<file path="config.mk">
export PLATFORM = asap7
export DESIGN_NAME = rr_wormhole_arbiter
export DESIGN_NICKNAME = d
export VERILOG_FILES = /design/src/rtl/router_pkg.sv /design/src/rtl/rr_pick.sv /design/src/rtl/rr_wormhole_arbiter.sv
export SDC_FILE = /design/constraint.sdc
export NUM_CORES = 1
export LEC_CHECK = 0
export ABC_AREA = 1
export BUFFER_PORTS_ARGS = -buffer_cell BUFx2_ASAP7_75t_R
export CELL_PAD_IN_SITES_DETAIL_PLACEMENT = 0
export CELL_PAD_IN_SITES_GLOBAL_PLACEMENT = 1
export CORE_MARGIN = 1
export CORE_UTILIZATION = 42
export CORNER = TC
export DETAILED_ROUTE_END_ITERATION = 7
export PLACE_DENSITY_LB_ADDON = 0.1
export SYNTH_ARGS = -nofsm -noshare
export SYNTH_HDL_FRONTEND = slang
export SYNTH_HIERARCHICAL = 1
export SYNTH_MINIMUM_KEEP_SIZE = 0
export SYNTH_SLANG_ARGS = --single-unit
</file>
<file path="constraint.sdc">
# times in ps, capacitances in fF
create_clock -name clk -period 510 [get_ports clk]
set_input_delay 76.5 -clock clk [delete_from_list [all_inputs] [get_ports clk]]
set_output_delay 76.5 -clock clk [all_outputs]
set_load 2 [all_outputs]
</file>
<file path="src/rtl/router_pkg.sv">
// Shared router definitions: arbiter state encoding, default sizes and
// the mesh port indices used when wiring arbiter request vectors.
package router_pkg;

  localparam int unsigned NREQ_DEF  = 3;
  localparam int unsigned CNT_W_DEF = 16;

  // Input-port indices inside an arbiter request vector
  localparam int unsigned PORT_L = 0;
  localparam int unsigned PORT_W = 1;
  localparam int unsigned PORT_S = 2;

  typedef enum logic {
    IDLE = 1'b0,
    LOCK = 1'b1
  } arb_state_e;

endpackage

</file>
<file path="src/rtl/rr_pick.sv">
// Rotating-priority picker: returns the first set request found when
// scanning upward from ptr, wrapping modulo NREQ. Purely combinational.
module rr_pick
  import router_pkg::*;
#(
  parameter int unsigned NREQ = NREQ_DEF
) (
  input  logic [NREQ-1:0]         req,
  input  logic [$clog2(NREQ)-1:0] ptr,
  output logic [NREQ-1:0]         onehot,
  output logic [$clog2(NREQ)-1:0] idx,
  output logic                    any
);

  localparam int unsigned PW = $clog2(NREQ);

  // Scan NREQ positions starting at ptr; the first hit wins
  always_comb begin
    int unsigned j;
    onehot = '0;
    idx    = '0;
    any    = 1'b0;
    j      = 0;
    for (int unsigned k = 0; k < NREQ; k++) begin
      j = (int'(ptr) + k) % NREQ;
      if (!any && req[j]) begin
        any       = 1'b1;
        onehot[j] = 1'b1;
        idx       = PW'(j);
      end
    end
  end

endmodule

</file>
<file path="src/rtl/rr_wormhole_arbiter.sv">
// Round-robin wormhole arbiter for one router output port. A grant is
// held from the first flit until the tail flit of that packet pops.
// Optional performance counters: define ARB_PERF_CNT_EN.
module rr_wormhole_arbiter
  import router_pkg::*;
#(
  parameter int unsigned NREQ  = NREQ_DEF
`ifdef ARB_PERF_CNT_EN
  ,
  parameter int unsigned CNT_W = CNT_W_DEF
`endif
) (
  input  logic             clk,
  input  logic             rst,
  input  logic [NREQ-1:0]  req,
  input  logic [NREQ-1:0]  tail,
  input  logic             out_ready,
  output logic [NREQ-1:0]  grant,
  output logic             busy,
  output logic [NREQ-1:0]  pop,
  output logic             out_valid
`ifdef ARB_PERF_CNT_EN
  ,
  output logic [CNT_W-1:0] pkt_cnt,
  output logic [CNT_W-1:0] stall_cnt
`endif
);

  localparam int unsigned PW = $clog2(NREQ);

  arb_state_e       state_q;
  logic [NREQ-1:0]  grant_q;
  logic [PW-1:0]    gidx_q;
  logic [PW-1:0]    rr_ptr_q;
  logic [PW-1:0]    rr_ptr_d;

  logic [NREQ-1:0]  pick_oh;
  logic [PW-1:0]    pick_idx;
  logic             pick_any;

  logic             locked;
  logic             req_g;
  logic             tail_g;
  logic             fire;

  rr_pick #(
    .NREQ (NREQ)
  ) u_pick (
    .req    (req),
    .ptr    (rr_ptr_q),
    .onehot (pick_oh),
    .idx    (pick_idx),
    .any    (pick_any)
  );

  // Granted-input view and transfer qualification; reset suppresses pops
  always_comb begin
    locked = (state_q == LOCK);
    req_g  = |(req & grant_q);
    tail_g = |(tail & grant_q);
    fire   = locked && req_g && out_ready && !rst;
  end

  // Pointer moves one past the input whose packet just finished
  always_comb begin
    rr_ptr_d = (gidx_q == PW'(NREQ - 1)) ? '0 : gidx_q + PW'(1);
  end

  // Arbitration FSM: pick in IDLE, hold the grant in LOCK until tail pops
  always_ff @(posedge clk) begin
    if (rst) begin
      state_q  <= IDLE;
      grant_q  <= '0;
      gidx_q   <= '0;
      rr_ptr_q <= '0;
    end else begin
      case (state_q)
        IDLE: begin
          if (pick_any) begin
            state_q <= LOCK;
            grant_q <= pick_oh;
            gidx_q  <= pick_idx;
          end
        end
        LOCK: begin
          if (fire && tail_g) begin
            state_q  <= IDLE;
            grant_q  <= '0;
            rr_ptr_q <= rr_ptr_d;
          end
        end
        default: begin
          state_q <= IDLE;
          grant_q <= '0;
        end
      endcase
    end
  end

  assign grant     = grant_q;
  assign busy      = locked;
  assign pop       = fire ? grant_q : '0;
  assign out_valid = fire;

`ifdef ARB_PERF_CNT_EN
  logic [CNT_W-1:0] pkt_cnt_q;
  logic [CNT_W-1:0] stall_cnt_q;
  logic             stall_ev;

  // A stall is a locked cycle with data waiting but no downstream space
  always_comb begin
    stall_ev = locked && req_g && !out_ready;
  end

  // Saturating packet and stall counters
  always_ff @(posedge clk) begin
    if (rst) begin
      pkt_cnt_q   <= '0;
      stall_cnt_q <= '0;
    end else begin
      if (fire && tail_g && (pkt_cnt_q != '1)) begin
        pkt_cnt_q <= pkt_cnt_q + CNT_W'(1);
      end
      if (stall_ev && (stall_cnt_q != '1)) begin
        stall_cnt_q <= stall_cnt_q + CNT_W'(1);
      end
    end
  end

  assign pkt_cnt   = pkt_cnt_q;
  assign stall_cnt = stall_cnt_q;
`endif

endmodule
</file>
Word level (Yosys, flattened, before mapping)
Cells that the tools add are included.
W data, S select, Z words.
{"block": "classes", "addsub": 3, "n_div": 3, "n_lt_le_gt_ge": 6, "eq_ne": 3, "muxes": 29, "n_bitwise": 5, "reduce_logical": 17}
{"operator": "$ge A32 B1 Y1 const B", "count": 3}
{"operator": "$lt A32 B3 Y1 const B", "count": 3}
{"operator": "$mod A32 B2 Y32 const B", "count": 2}
{"operator": "$mod A2 B2 Y32 const B", "count": 1}
{"operator": "$mux W3", "count": 6}
{"operator": "$mux W1", "count": 11}
{"operator": "$logic_and A1 B1 Y1", "count": 9}
{"operator": "$mux W2", "count": 4}
{"operator": "$and A3 B3 Y3", "count": 2}
{"operator": "$bmux W1 S2", "count": 3}
{"operator": "$demux W1 S2", "count": 3}
{"operator": "$or A3 B3 Y3", "count": 2}
{"operator": "$pmux W3 S2", "count": 1}
{"operator": "$reduce_and A2 Y1", "count": 3}
{"operator": "$reduce_or A3 Y1", "count": 2}
{"operator": "$add A2 B1 Y3 const B", "count": 1}
{"operator": "$add A2 B2 Y3 const B", "count": 1}
{"operator": "$logic_not A1 Y1", "count": 3}
{"operator": "$add A2 B1 Y2 const B", "count": 1}
{"operator": "$eq A2 B2 Y1 const B", "count": 1}
{"operator": "$ne A2 B1 Y1 const B", "count": 1}
{"operator": "$ne A2 B2 Y1 const B", "count": 1}
{"operator": "$pmux W1 S2", "count": 1}
{"operator": "$not A1 Y1", "count": 1}
{"block": "word_totals", "register_bits": 8, "in_bits": 9, "out_inout_bits": 8}

Longest topological paths before layout
Gate-level depths: netlist (run 1).
{"block": "logic_depth", "ltp_word": 12, "ltp_mapped": 14, "depth_no_buf": 12}

Cells and area by module
Netlist (run 1), hierarchy kept.
{"module": "rr_wormhole_arbiter", "n_inst": 1, "cells_each": 65, "area_per_inst_um2": 7.800, "seq_area_each_um2": 2.333}
{"module": "rr_pick", "n_inst": 1, "cells_each": 38, "area_per_inst_um2": 4.170, "seq_area_each_um2": 0.000}

Worst setup path after synthesis (run 1)
OpenSTA, ideal clock, no wires.
{"block": "synth_path", "kind": "register to register", "from": "register rr_ptr_q[1]", "to": "register grant_q[2] (netlist: grant[2])", "setup_time_ps": 20.4, "arrival_time_ps": 254.4, "slack_ps": 235.2, "stages_incl_launch_ff": 12, "n_path_buf": 2, "cell_sequence": "DFFHQNx1 > INVx1 > BUFx12f > INVx8 > NAND2x2 > INVx1 > OR5x1 > NAND2x2 > BUFx2 > NAND2x1 > AND2x2 > NOR2x2"}
{"block": "synth_between", "elab_chain_cells": 12, "elab_cells_between_ends": 42, "classes_between": "2 x add/sub; 3 x div; 6 x order compare; 1 x eq/ne; 20 x mux; 2 x bitwise; 8 x reduce/logical"}
{"element": "start, declared", "line": "rr_wormhole_arbiter.sv:34", "source": "logic [PW-1:0] rr_ptr_q;"}
{"element": "start signal, assigned", "line": "rr_wormhole_arbiter.sv:89", "source": "rr_ptr_q <= rr_ptr_d;"}
{"element": "$add A2 B1 Y3 / $mod A2 B2 Y32 (equally long branches)", "line": "rr_pick.sv:25", "source": "j = (int'(ptr) + k) % NREQ;"}
{"element": "$mod A32 B2 Y32 (tied with other cells)", "line": "rr_pick.sv:25"}
{"element": "$ge A32 B1 Y1 (not written as such) (tied with other cells)", "line": "rr_pick.sv:28", "source": "onehot[j] = 1'b1;"}
{"element": "$logic_and A1 B1 Y1 (not written as such) (tied with other cells)", "line": "rr_pick.sv:28"}
{"element": "$mux W1 (not written as such) (tied with other cells)", "line": "rr_pick.sv:28"}
{"element": "$demux W1 S2 (tied with other cells)", "line": "rr_pick.sv:28"}
{"element": "$or A3 B3 Y3 (no line) / $mux W1 (equally long branches)"}
{"element": "$mux W3 / $logic_not A1 Y1 (equally long branches)", "line": "rr_pick.sv:26", "source": "if (!any && req[j]) begin"}
{"element": "$or A3 B3 Y3 (no line) / $logic_and A1 B1 Y1 (equally long branches)"}
{"element": "$mux W3 (*)", "line": "rr_pick.sv:26"}
{"element": "via pick_oh[2]", "line": "rr_wormhole_arbiter.sv:37", "source": "logic [NREQ-1:0] pick_oh;"}
{"element": "$mux W3 (*)", "line": "rr_wormhole_arbiter.sv:79", "source": "if (pick_any) begin"}
{"element": "$pmux W3 S2 (*)", "line": "rr_wormhole_arbiter.sv:77", "source": "case (state_q)"}
{"element": "end signal, assigned", "line": "rr_wormhole_arbiter.sv:81", "source": "grant_q <= pick_oh;"}
{"element": "end, declared", "line": "rr_wormhole_arbiter.sv:32", "source": "logic [NREQ-1:0] grant_q;"}
Mark *: on every way through the listed nets, which the timed path passes. The rest lies on a longest branch. The select of a mux whose other input is x is not followed.
A chain may end at the register's enable or synchronous reset.

Worst setup path after layout (run 1)
{"block": "layout_path", "from": "register state_q (netlist: busy)", "to": "output port pop[2]"}
{"block": "layout_between", "elab_chain_cells": 4}
{"element": "start, declared", "line": "rr_wormhole_arbiter.sv:31", "source": "arb_state_e state_q;"}
{"element": "start signal, assigned", "line": "rr_wormhole_arbiter.sv:72", "source": "state_q <= IDLE;"}
{"element": "start signal, assigned", "line": "rr_wormhole_arbiter.sv:80", "source": "state_q <= LOCK;"}
{"element": "start signal, assigned", "line": "rr_wormhole_arbiter.sv:87", "source": "state_q <= IDLE;"}
{"element": "$logic_and A1 B1 Y1 (3 in a row)", "line": "rr_wormhole_arbiter.sv:61", "source": "fire = locked && req_g && out_ready && !rst;"}
{"element": "$mux W3", "line": "rr_wormhole_arbiter.sv:102", "source": "assign pop = fire ? grant_q : '0;"}
{"element": "end, declared", "line": "rr_wormhole_arbiter.sv:20", "source": "output logic [NREQ-1:0] pop,"}
No other way between the ends.

==> results of run 1 <==
## worst max-delay path, stage by stage (launching register included)
cell and delay, ps:
DFFHQNx1 80, NOR2x2 28, NAND2x2 18, INVx2 9, OAI21x1 18, NOR2x1 17
BUFx2 24
## kinds of logic after synthesis
logic type | count (synthesis)
compound gates | 16
buf+inv | 24
simple gates | 55
flops | 8
## power by group through the flow
stage | clock, mW | combinational, mW | sequential (mW)
2_1_floorplan | 0 | 0.0206 | 0.0238
3_3_place_gp | 0 | 0.0232 | 0.0248
3_5_place_dp | 0 | 0.0232 | 0.0249
4_1_cts | 0.0122 | 0.0233 | 0.0243
5_1_grt | 0.0133 | 0.0242 | 0.0244
6_report | 0.0120 | 0.0230 | 0.0242
## cell usage after synthesis, drive strengths merged (2+ instances only)
library cell  number
INV               18
BUF                6
NAND2             25
OA21               2
NOR2              13
OAI21              5
OR3                2
DFFHQN             8
AND2               6
NAND3              4
AOI21              6
OR5                2
## registers in the layout, summed over array words and instances (netlist names)
register,flops
grant,3
rr_ptr_q,2
busy,1
gidx_q,2
## area by class of cell
cell class                      count  area [µm²]  share of cell area
Multi-Input combinational cell     71        7.74               0.570
Sequential cell                     8        2.33               0.172
Timing Repair Buffer               16        1.17              0.0859
Tap cell                           38        1.11              0.0816
Inverter                           18        1.01              0.0741
Clock buffer                        3       0.219              0.0161
## stage by stage
stage / instance area, µm² / total power, mW / cells / hold slack [ps] / setup slack, ps
finish: 13.6 / 0.0592 / 154 / 55.5 / 200
global route: 13.6 / 0.0619 / 154 / 53.1 / 187
CTS: 13.6 / 0.0598 / 154 / 54.9 / 196
detailed placement: 13.4 / 0.0481 / 151 / 80.6 / 218
global placement: 13.4 / 0.0480 / 151 / 80.9 / 220
floorplan: 12.0 / 0.0444 / 103 / 71.2 / 235
## how the worst max path moves through the flow
stage	cells after the start	slack, ps	endpoint	from
6_report	6	200	pop[2]	busy$_SDFF_PP0_
5_1_grt	6	187	pop[0]	busy$_SDFF_PP0_
4_1_cts	6	196	pop[2]	busy$_SDFF_PP0_
3_5_place_dp	11	218	grant[1]$_SDFFE_PP0P_	req[2]
3_3_place_gp	6	220	pop[2]	req[0]
2_1_floorplan	11	235	grant[2]$_SDFFE_PP0P_	rr_ptr_q[1]$_SDFFE_PP0P_
## metal layers
metal,vias up,routed length (µm),GRT usage
M3,42,99,0.104
M6,0,0,0
M5,0,16,0.0305
M7,-,0,0
M4,17,9,0.00966
M2,413,75,0.102
M1,348,-,-
==> impl_metrics.toml, run 1 <==
[synthesis]
synthAdderAreaFrac = 0
yosysSeqAreaShare = 0.195
synth_largest_area_cell = "DFFHQNx1"
synth_comb_area_leader = "simple AND/OR/NAND/NOR gates"
synthTopCellsByArea = "DFFHQNx1 (19%), NAND2x1 (15%), NAND2x2 (6.1%)"
yosysWarningCount = 33
syn_avg_cell_area_um2 = 0.116
async_flop_share = 0
synth-simple-area-share = 0.490
synth-xor-area-share = 0
syn_inst = 103
yosysTopAreaCellShare = 0.195
ys_ff_latch = 8
ys_types = 25
synth_compound_gate_area_share = 0.157
synth_nets = 112
synth_ff_type = "DFFHQNx1"
synth_area_um2 = 12.0

[finish]
utilization = 0.500
nFillCells = 165
antenna_cells = 0
final_common_cell = "NAND2x1"
layout_common_cells = "NAND2x1 (20), BUFx2 (19), INVx1 (12)"
syn_to_final_growth_pct = 13.4
nets = 127
drive_gt1_frac = 0.379

[setup_path]
critPathKind = "reg -> out"
path_max_fanout = 6
cp-start-kind = "flip-flop"
r2r_end = "grant[1]$_SDFFE_PP0P_"
cp_data_required_time_ps = 434
reg2reg_depth = 12
crit_arrival_ps = 234
reg2reg_from = "rr_ptr_q[1]$_SDFFE_PP0P_"
ff2ff_setup_slack_ps = 222
cp-end-kind = "primary output"

[place]
hpwlAfterDp_um = 174
io_buffers = 16
routabilityCongestion = 0.517

[worst_hold_path]
hold_depth = 2
hold_end = "rr_ptr_q[0]$_SDFFE_PP0P_"
min_from = "rst"
hold_path.class = "in -> reg"

[clock_network]
h-tree-depth = 1
clk_pin_slew_worst_paths_ps = 15
postCtsHoldBufs = 0
cts_tree = "built"
cts_setup_buffers = 0
cts_buffer_depth = 2
clock-root-buffer = "BUFx2"
cts_resized = 0
clkLatencyLatePin_ps = 37
clkSinkCount = 8
cts_buffers = 3

[detailed_routing]
finalWirelength_um = 200
drt_iter0_drc = 15
viasPerCell = 5.32
dr.pass1.iters = 2
avgRoutedWirePerCell_um = 1.30
drc = 0
ant_nets = 0
num_vias = 820

[flow_run]
maxCapViolCount = 0

[global_route]
grt_pass1_vias = 836
grt_max_degree = 10
grt_pass1_wl_um = 331
grt_usage = 0.0505
overflow = 0

[power_and_ir_drop]
p_per_area_nw_per_um2 = 4360
combPwrFrac = 0.388
p_clk_frac = 0.203
netSwitchingPower_uw = 22.2
p_leak_nw = 11.1
swShare = 0.375
max-vdd-ir-drop_uv = 1910
p_int_uw = 37.0
p_seq_frac = 0.409

[timing]
relSlewSlack = 0.696
hold_violations = 0
fmaxAchievable_mhz = 3220
slew_viol_final = 0
fin_crit_ps = 310
post-route-period-util = 0.609
rsz0062_at_grt = "no"
report.final.setup_viol = 0
worst_pin_slew_ps = 97.2
setup_tns_ps = 0
fin_skew_ps = 1.73

[die]
core_um2 = 27.1
start_util = 0.441
fp.dieH_um = 7.34
rows = 19
die_w_um = 7.34
fp.dieArea_um2 = 53.8
ios = 17

[run_status]
status = "complete, no violations"
(Power assumes the default switching activity.)
==> inputs of run 2 (changes only) <==
- clock period: 510 -> 300 ps (I/O delays scaled with it)
==> impl_metrics.toml, run 2 (same netlist as run 1, synthesis figures left out) <==
[die]
ios = 17
rows = 19
core_um2 = 27.1
die_w_um = 7.34
fp.dieArea_um2 = 53.8
fp.dieH_um = 7.34
start_util = 0.441

[setup_path]
ff2ff_setup_slack_ps = 23
cp_data_required_time_ps = 333
r2r_end = "grant[1]$_SDFFE_PP0P_"
critPathKind = "reg -> reg"
cp-end-kind = "flip-flop"
crit_arrival_ps = 310
cp-start-kind = "flip-flop"
path_max_fanout = 8
reg2reg_from = "rr_ptr_q[0]$_SDFFE_PP0P_"
reg2reg_depth = 11

[worst_hold_path]
min_from = "rst"
hold_path.class = "in -> reg"
hold_depth = 2
hold_end = "rr_ptr_q[1]$_SDFFE_PP0P_"

[finish]
fin_area_um2 = 13.7
largest_reg_flops = 3
final_common_cell = "NAND2x1"
syn_to_final_growth_pct = 14.1
utilization = 0.503
antenna_cells = 0
layout_common_cells = "NAND2x1 (20), BUFx2 (19), INVx1 (12)"
nFillCells = 163
nets = 128
drive_gt1_frac = 0.385

[detailed_routing]
drc = 0
avgRoutedWirePerCell_um = 1.22
num_vias = 815
m4_length_um = 7
dr.pass1.iters = 2
ant_nets = 0
finalWirelength_um = 189
viasPerCell = 5.26
drt_iter0_drc = 17
wl_m2_um = 81
wl_m3_um = 83

[timing]
fin_crit_ps = 277
rsz0062_at_grt = "no"
setup_tns_ps = 0
whs_ps = 24.9
worst_pin_slew_ps = 92.0
fin_skew_ps = 1.86
report.final.setup_viol = 0
hold_violations = 0
post-route-period-util = 0.923
relSlewSlack = 0.712
slew_viol_final = 0
fmaxAchievable_mhz = 3610

[clock_network]
postCtsHoldBufs = 0
cts_tree = "built"
cts_setup_buffers = 0
cts_resized = 0
cts_buffers = 3
clkLatencyLatePin_ps = 37
clkSinkCount = 8
clk_pin_slew_worst_paths_ps = 15
h-tree-depth = 1
clock-root-buffer = "BUFx2"
cts_buffer_depth = 2

[place]
hpwlAfterDp_um = 165
routabilityCongestion = 0.471
io_buffers = 16
place_area_um2 = 13.4

[global_route]
grt_pass1_wl_um = 331
grt_pass1_vias = 822
overflow = 0
grt_usage = 0.0491
grt_max_degree = 10

[run_status]
status = "complete, no violations"

[power_and_ir_drop]
power.total_uw = 101
p_per_area_nw_per_um2 = 7360
max-vdd-ir-drop_uv = 2790
p_leak_nw = 11.3

[flow_run]
maxCapViolCount = 0
==> run 2: routing by layer <==
metal	vias up	share of wire	track usage
M1	350	-	-
M2	409	0.43	0.115
M3	38	0.44	0.0870
M4	18	0.037	0.00805
M5	0	0.085	0.0329
M6	0	0	0
M7	-	0	0
==> run 2: through the flow <==
| stage | setup WS [ps] | std cells |
|---|---|---|
| after global placement | 24.7 | 152 |
| after global routing | 9.17 | 155 |
| after detailed placement | 21.4 | 152 |
| after CTS | 22.0 | 155 |
| after floorplan | 25.2 | 103 |
| final | 23.1 | 155 |
==> run 2: power by group <==
| part | switching [mW] | internal, mW |
|---|---|---|
| logic | 0.0232 | 0.0158 |
| clock network | 0.0103 | 0.0102 |
| registers | 0.00413 | 0.0369 |
| total | 0.0377 | 0.0629 |
==> run 2: cell type report <==
type,count,area [µm²],share of cell area
Inverter,18,1.01,0.0736
Tap cell,38,1.11,0.0811
Clock buffer,3,0.219,0.0160
Timing Repair Buffer,17,1.25,0.0918
Multi-Input combinational cell,71,7.74,0.567
Sequential cell,8,2.33,0.171
==> run 2: worst max-delay path, cell delays in order (launching register included) <==
cell	delay (ps)
DFFHQNx1	48
INVx1	47
INVx3	24
NAND2x1	22
NAND3x1	16
NAND2x1	17
NOR2x1	16
AOI21x1	20
NAND2x2	13
NAND2x1	11
AND2x2	25
NOR2x2	11
==> run 2: how the worst max path moves through the flow <==
| stage | from | endpoint | slack [ps] | depth (start not counted) |
|---|---|---|---|---|
| final | rr_ptr_q[0]$_SDFFE_PP0P_ | grant[1]$_SDFFE_PP0P_ | 23 | 11 |
| after floorplan | rr_ptr_q[1]$_SDFFE_PP0P_ | grant[2]$_SDFFE_PP0P_ | 25 | 11 |
| after CTS | busy$_SDFF_PP0_ | pop[2] | 22 | 6 |
| after detailed placement | rr_ptr_q[0]$_SDFFE_PP0P_ | grant[1]$_SDFFE_PP0P_ | 21 | 11 |
| after global placement | rr_ptr_q[0]$_SDFFE_PP0P_ | grant[1]$_SDFFE_PP0P_ | 25 | 11 |
| after global routing | rr_ptr_q[0]$_SDFFE_PP0P_ | grant[1]$_SDFFE_PP0P_ | 9 | 11 |
==> inputs of run 3 (changes only) <==
==> constraint.sdc (replaced) <==
# times in ps, capacitances in fF
create_clock -name clk -period 300 [get_ports clk]
set_input_delay 60 -clock clk [delete_from_list [all_inputs] [get_ports clk]]
set_output_delay 60 -clock clk [all_outputs]
set_load 2 [all_outputs]
==> impl_metrics.toml, run 3 (same netlist as run 1, synthesis figures left out) <==
[place]
placed_cells = 153
place_area_um2 = 13.5
hpwlAfterDp_um = 166
dp_slack_ps = 24.2
routabilityCongestion = 0.471
io_buffers = 16

[setup_path]
cp-start-kind = "flip-flop"
crit_start = "grant[0]$_SDFFE_PP0P_"
cp_num_cells = 6
cp_common_cell = "NAND2x1"
reg2reg_depth = 11
cp-end-kind = "primary output"
path_buf_inv = 2
reg2reg_from = "rr_ptr_q[0]$_SDFFE_PP0P_"
critPathCapture = "pop[2]"
crit_arrival_ps = 224
cp_data_required_time_ps = 240
path_max_fanout = 5
critPathKind = "reg -> out"
critPathTopFamily = "flip-flops"
r2r_end = "grant[1]$_SDFFE_PP0P_"
slowest_delay_ps = 63
ff2ff_setup_slack_ps = 25
worstPathCellList = "INVx3 -> NAND2x1 -> NAND2x1 -> OAI21x1 -> NOR2x1 -> BUFx2"
crit_slowest_cell = "DFFHQNx1"

[detailed_routing]
dr.pass1.iters = 2
num_vias = 824
m4_length_um = 8
wl_m3_um = 90
viasPerCell = 5.28
finalWirelength_um = 192
avgRoutedWirePerCell_um = 1.23
drc = 0
ant_nets = 0
wl_m2_um = 75
drt_iter0_drc = 17

[timing]
fmaxAchievable_mhz = 3520
worst_slack_ps = 16.2
slew_viol_final = 0
fin_skew_ps = 1.61
hold_violations = 0
report.final.setup_viol = 0
fin_crit_ps = 284
rsz0062_at_grt = "no"
worst_pin_slew_ps = 91.1
relSlewSlack = 0.715
setup_tns_ps = 0
post-route-period-util = 0.946
whs_ps = 39.8

[finish]
nets = 129
drive_gt1_frac = 0.390
largest_reg_flops = 3
final_common_cell = "NAND2x1"
layout_common_cells = "NAND2x1 (20), BUFx2 (19), INVx1 (12)"
syn_to_final_growth_pct = 14.9
fin_cells = 156
utilization = 0.506
nFillCells = 150
fin_area_um2 = 13.7
antenna_cells = 0

[clock_network]
clkLatencyLatePin_ps = 37
h-tree-depth = 1
clkSinkCount = 8
clock-root-buffer = "BUFx2"
cts_buffer_depth = 2
cts_resized = 0
cts_tree = "built"
clk_pin_slew_worst_paths_ps = 15
postCtsHoldBufs = 0
cts_buffers = 3
cts_setup_buffers = 0

[die]
die_w_um = 7.34
rows = 19
fp.dieArea_um2 = 53.8
ios = 17
fp.dieH_um = 7.34
core_um2 = 27.1
start_util = 0.441

[flow_run]
maxCapViolCount = 0

[power_and_ir_drop]
p_leak_nw = 11.4
max-vdd-ir-drop_uv = 2580
power.total_uw = 102
p_per_area_nw_per_um2 = 7400

[global_route]
grt_max_degree = 10
grt_usage = 0.0492
grt_pass1_wl_um = 326
grt_pass1_vias = 819
overflow = 0

[run_status]
status = "complete, no violations"

[worst_hold_path]
hold_path.class = "in -> reg"
## run 3: changes by cell type in the layout (fill, tap and decap cells not counted)
cell | before | now
BUFx3 | 1 | 2
## run 3: final cells by class
type / instances / area (µm²) / share of cell area
inverter: 18 / 1.01 / 0.0732
sequential: 8 / 2.33 / 0.170
clock buffer: 3 / 0.219 / 0.0159
multi-input combinational: 71 / 7.74 / 0.563
timing repair buffer: 18 / 1.34 / 0.0976
tap: 38 / 1.11 / 0.0806
## run 3: worst min path at each step
stage	from	to	slack [ps]	cells after the start
3_3_place_gp	gidx_q[1]$_SDFFE_PP0P_	rr_ptr_q[0]$_SDFFE_PP0P_	81	3
3_5_place_dp	rst	rr_ptr_q[0]$_SDFFE_PP0P_	82	2
6_report	rst	rr_ptr_q[0]$_SDFFE_PP0P_	40	2
4_1_cts	rst	rr_ptr_q[0]$_SDFFE_PP0P_	40	2
5_1_grt	rst	rr_ptr_q[1]$_SDFFE_PP0P_	40	2
2_1_floorplan	rst	rr_ptr_q[0]$_SDFFE_PP0P_	55	1
## run 3: power breakdown
| part | internal, mW | switching, mW |
|---|---|---|
| registers | 0.0369 | 0.00316 |
| logic | 0.0165 | 0.0244 |
| clock network | 0.0102 | 0.0105 |
| total | 0.0637 | 0.0381 |
## run 3: routing by layer
metal	GRT usage	share of wire
M2	0.103	0.39
M3	0.0955	0.47
M4	0.00966	0.042
M5	0.0329	0.089
M6	0	0
M7	0	0
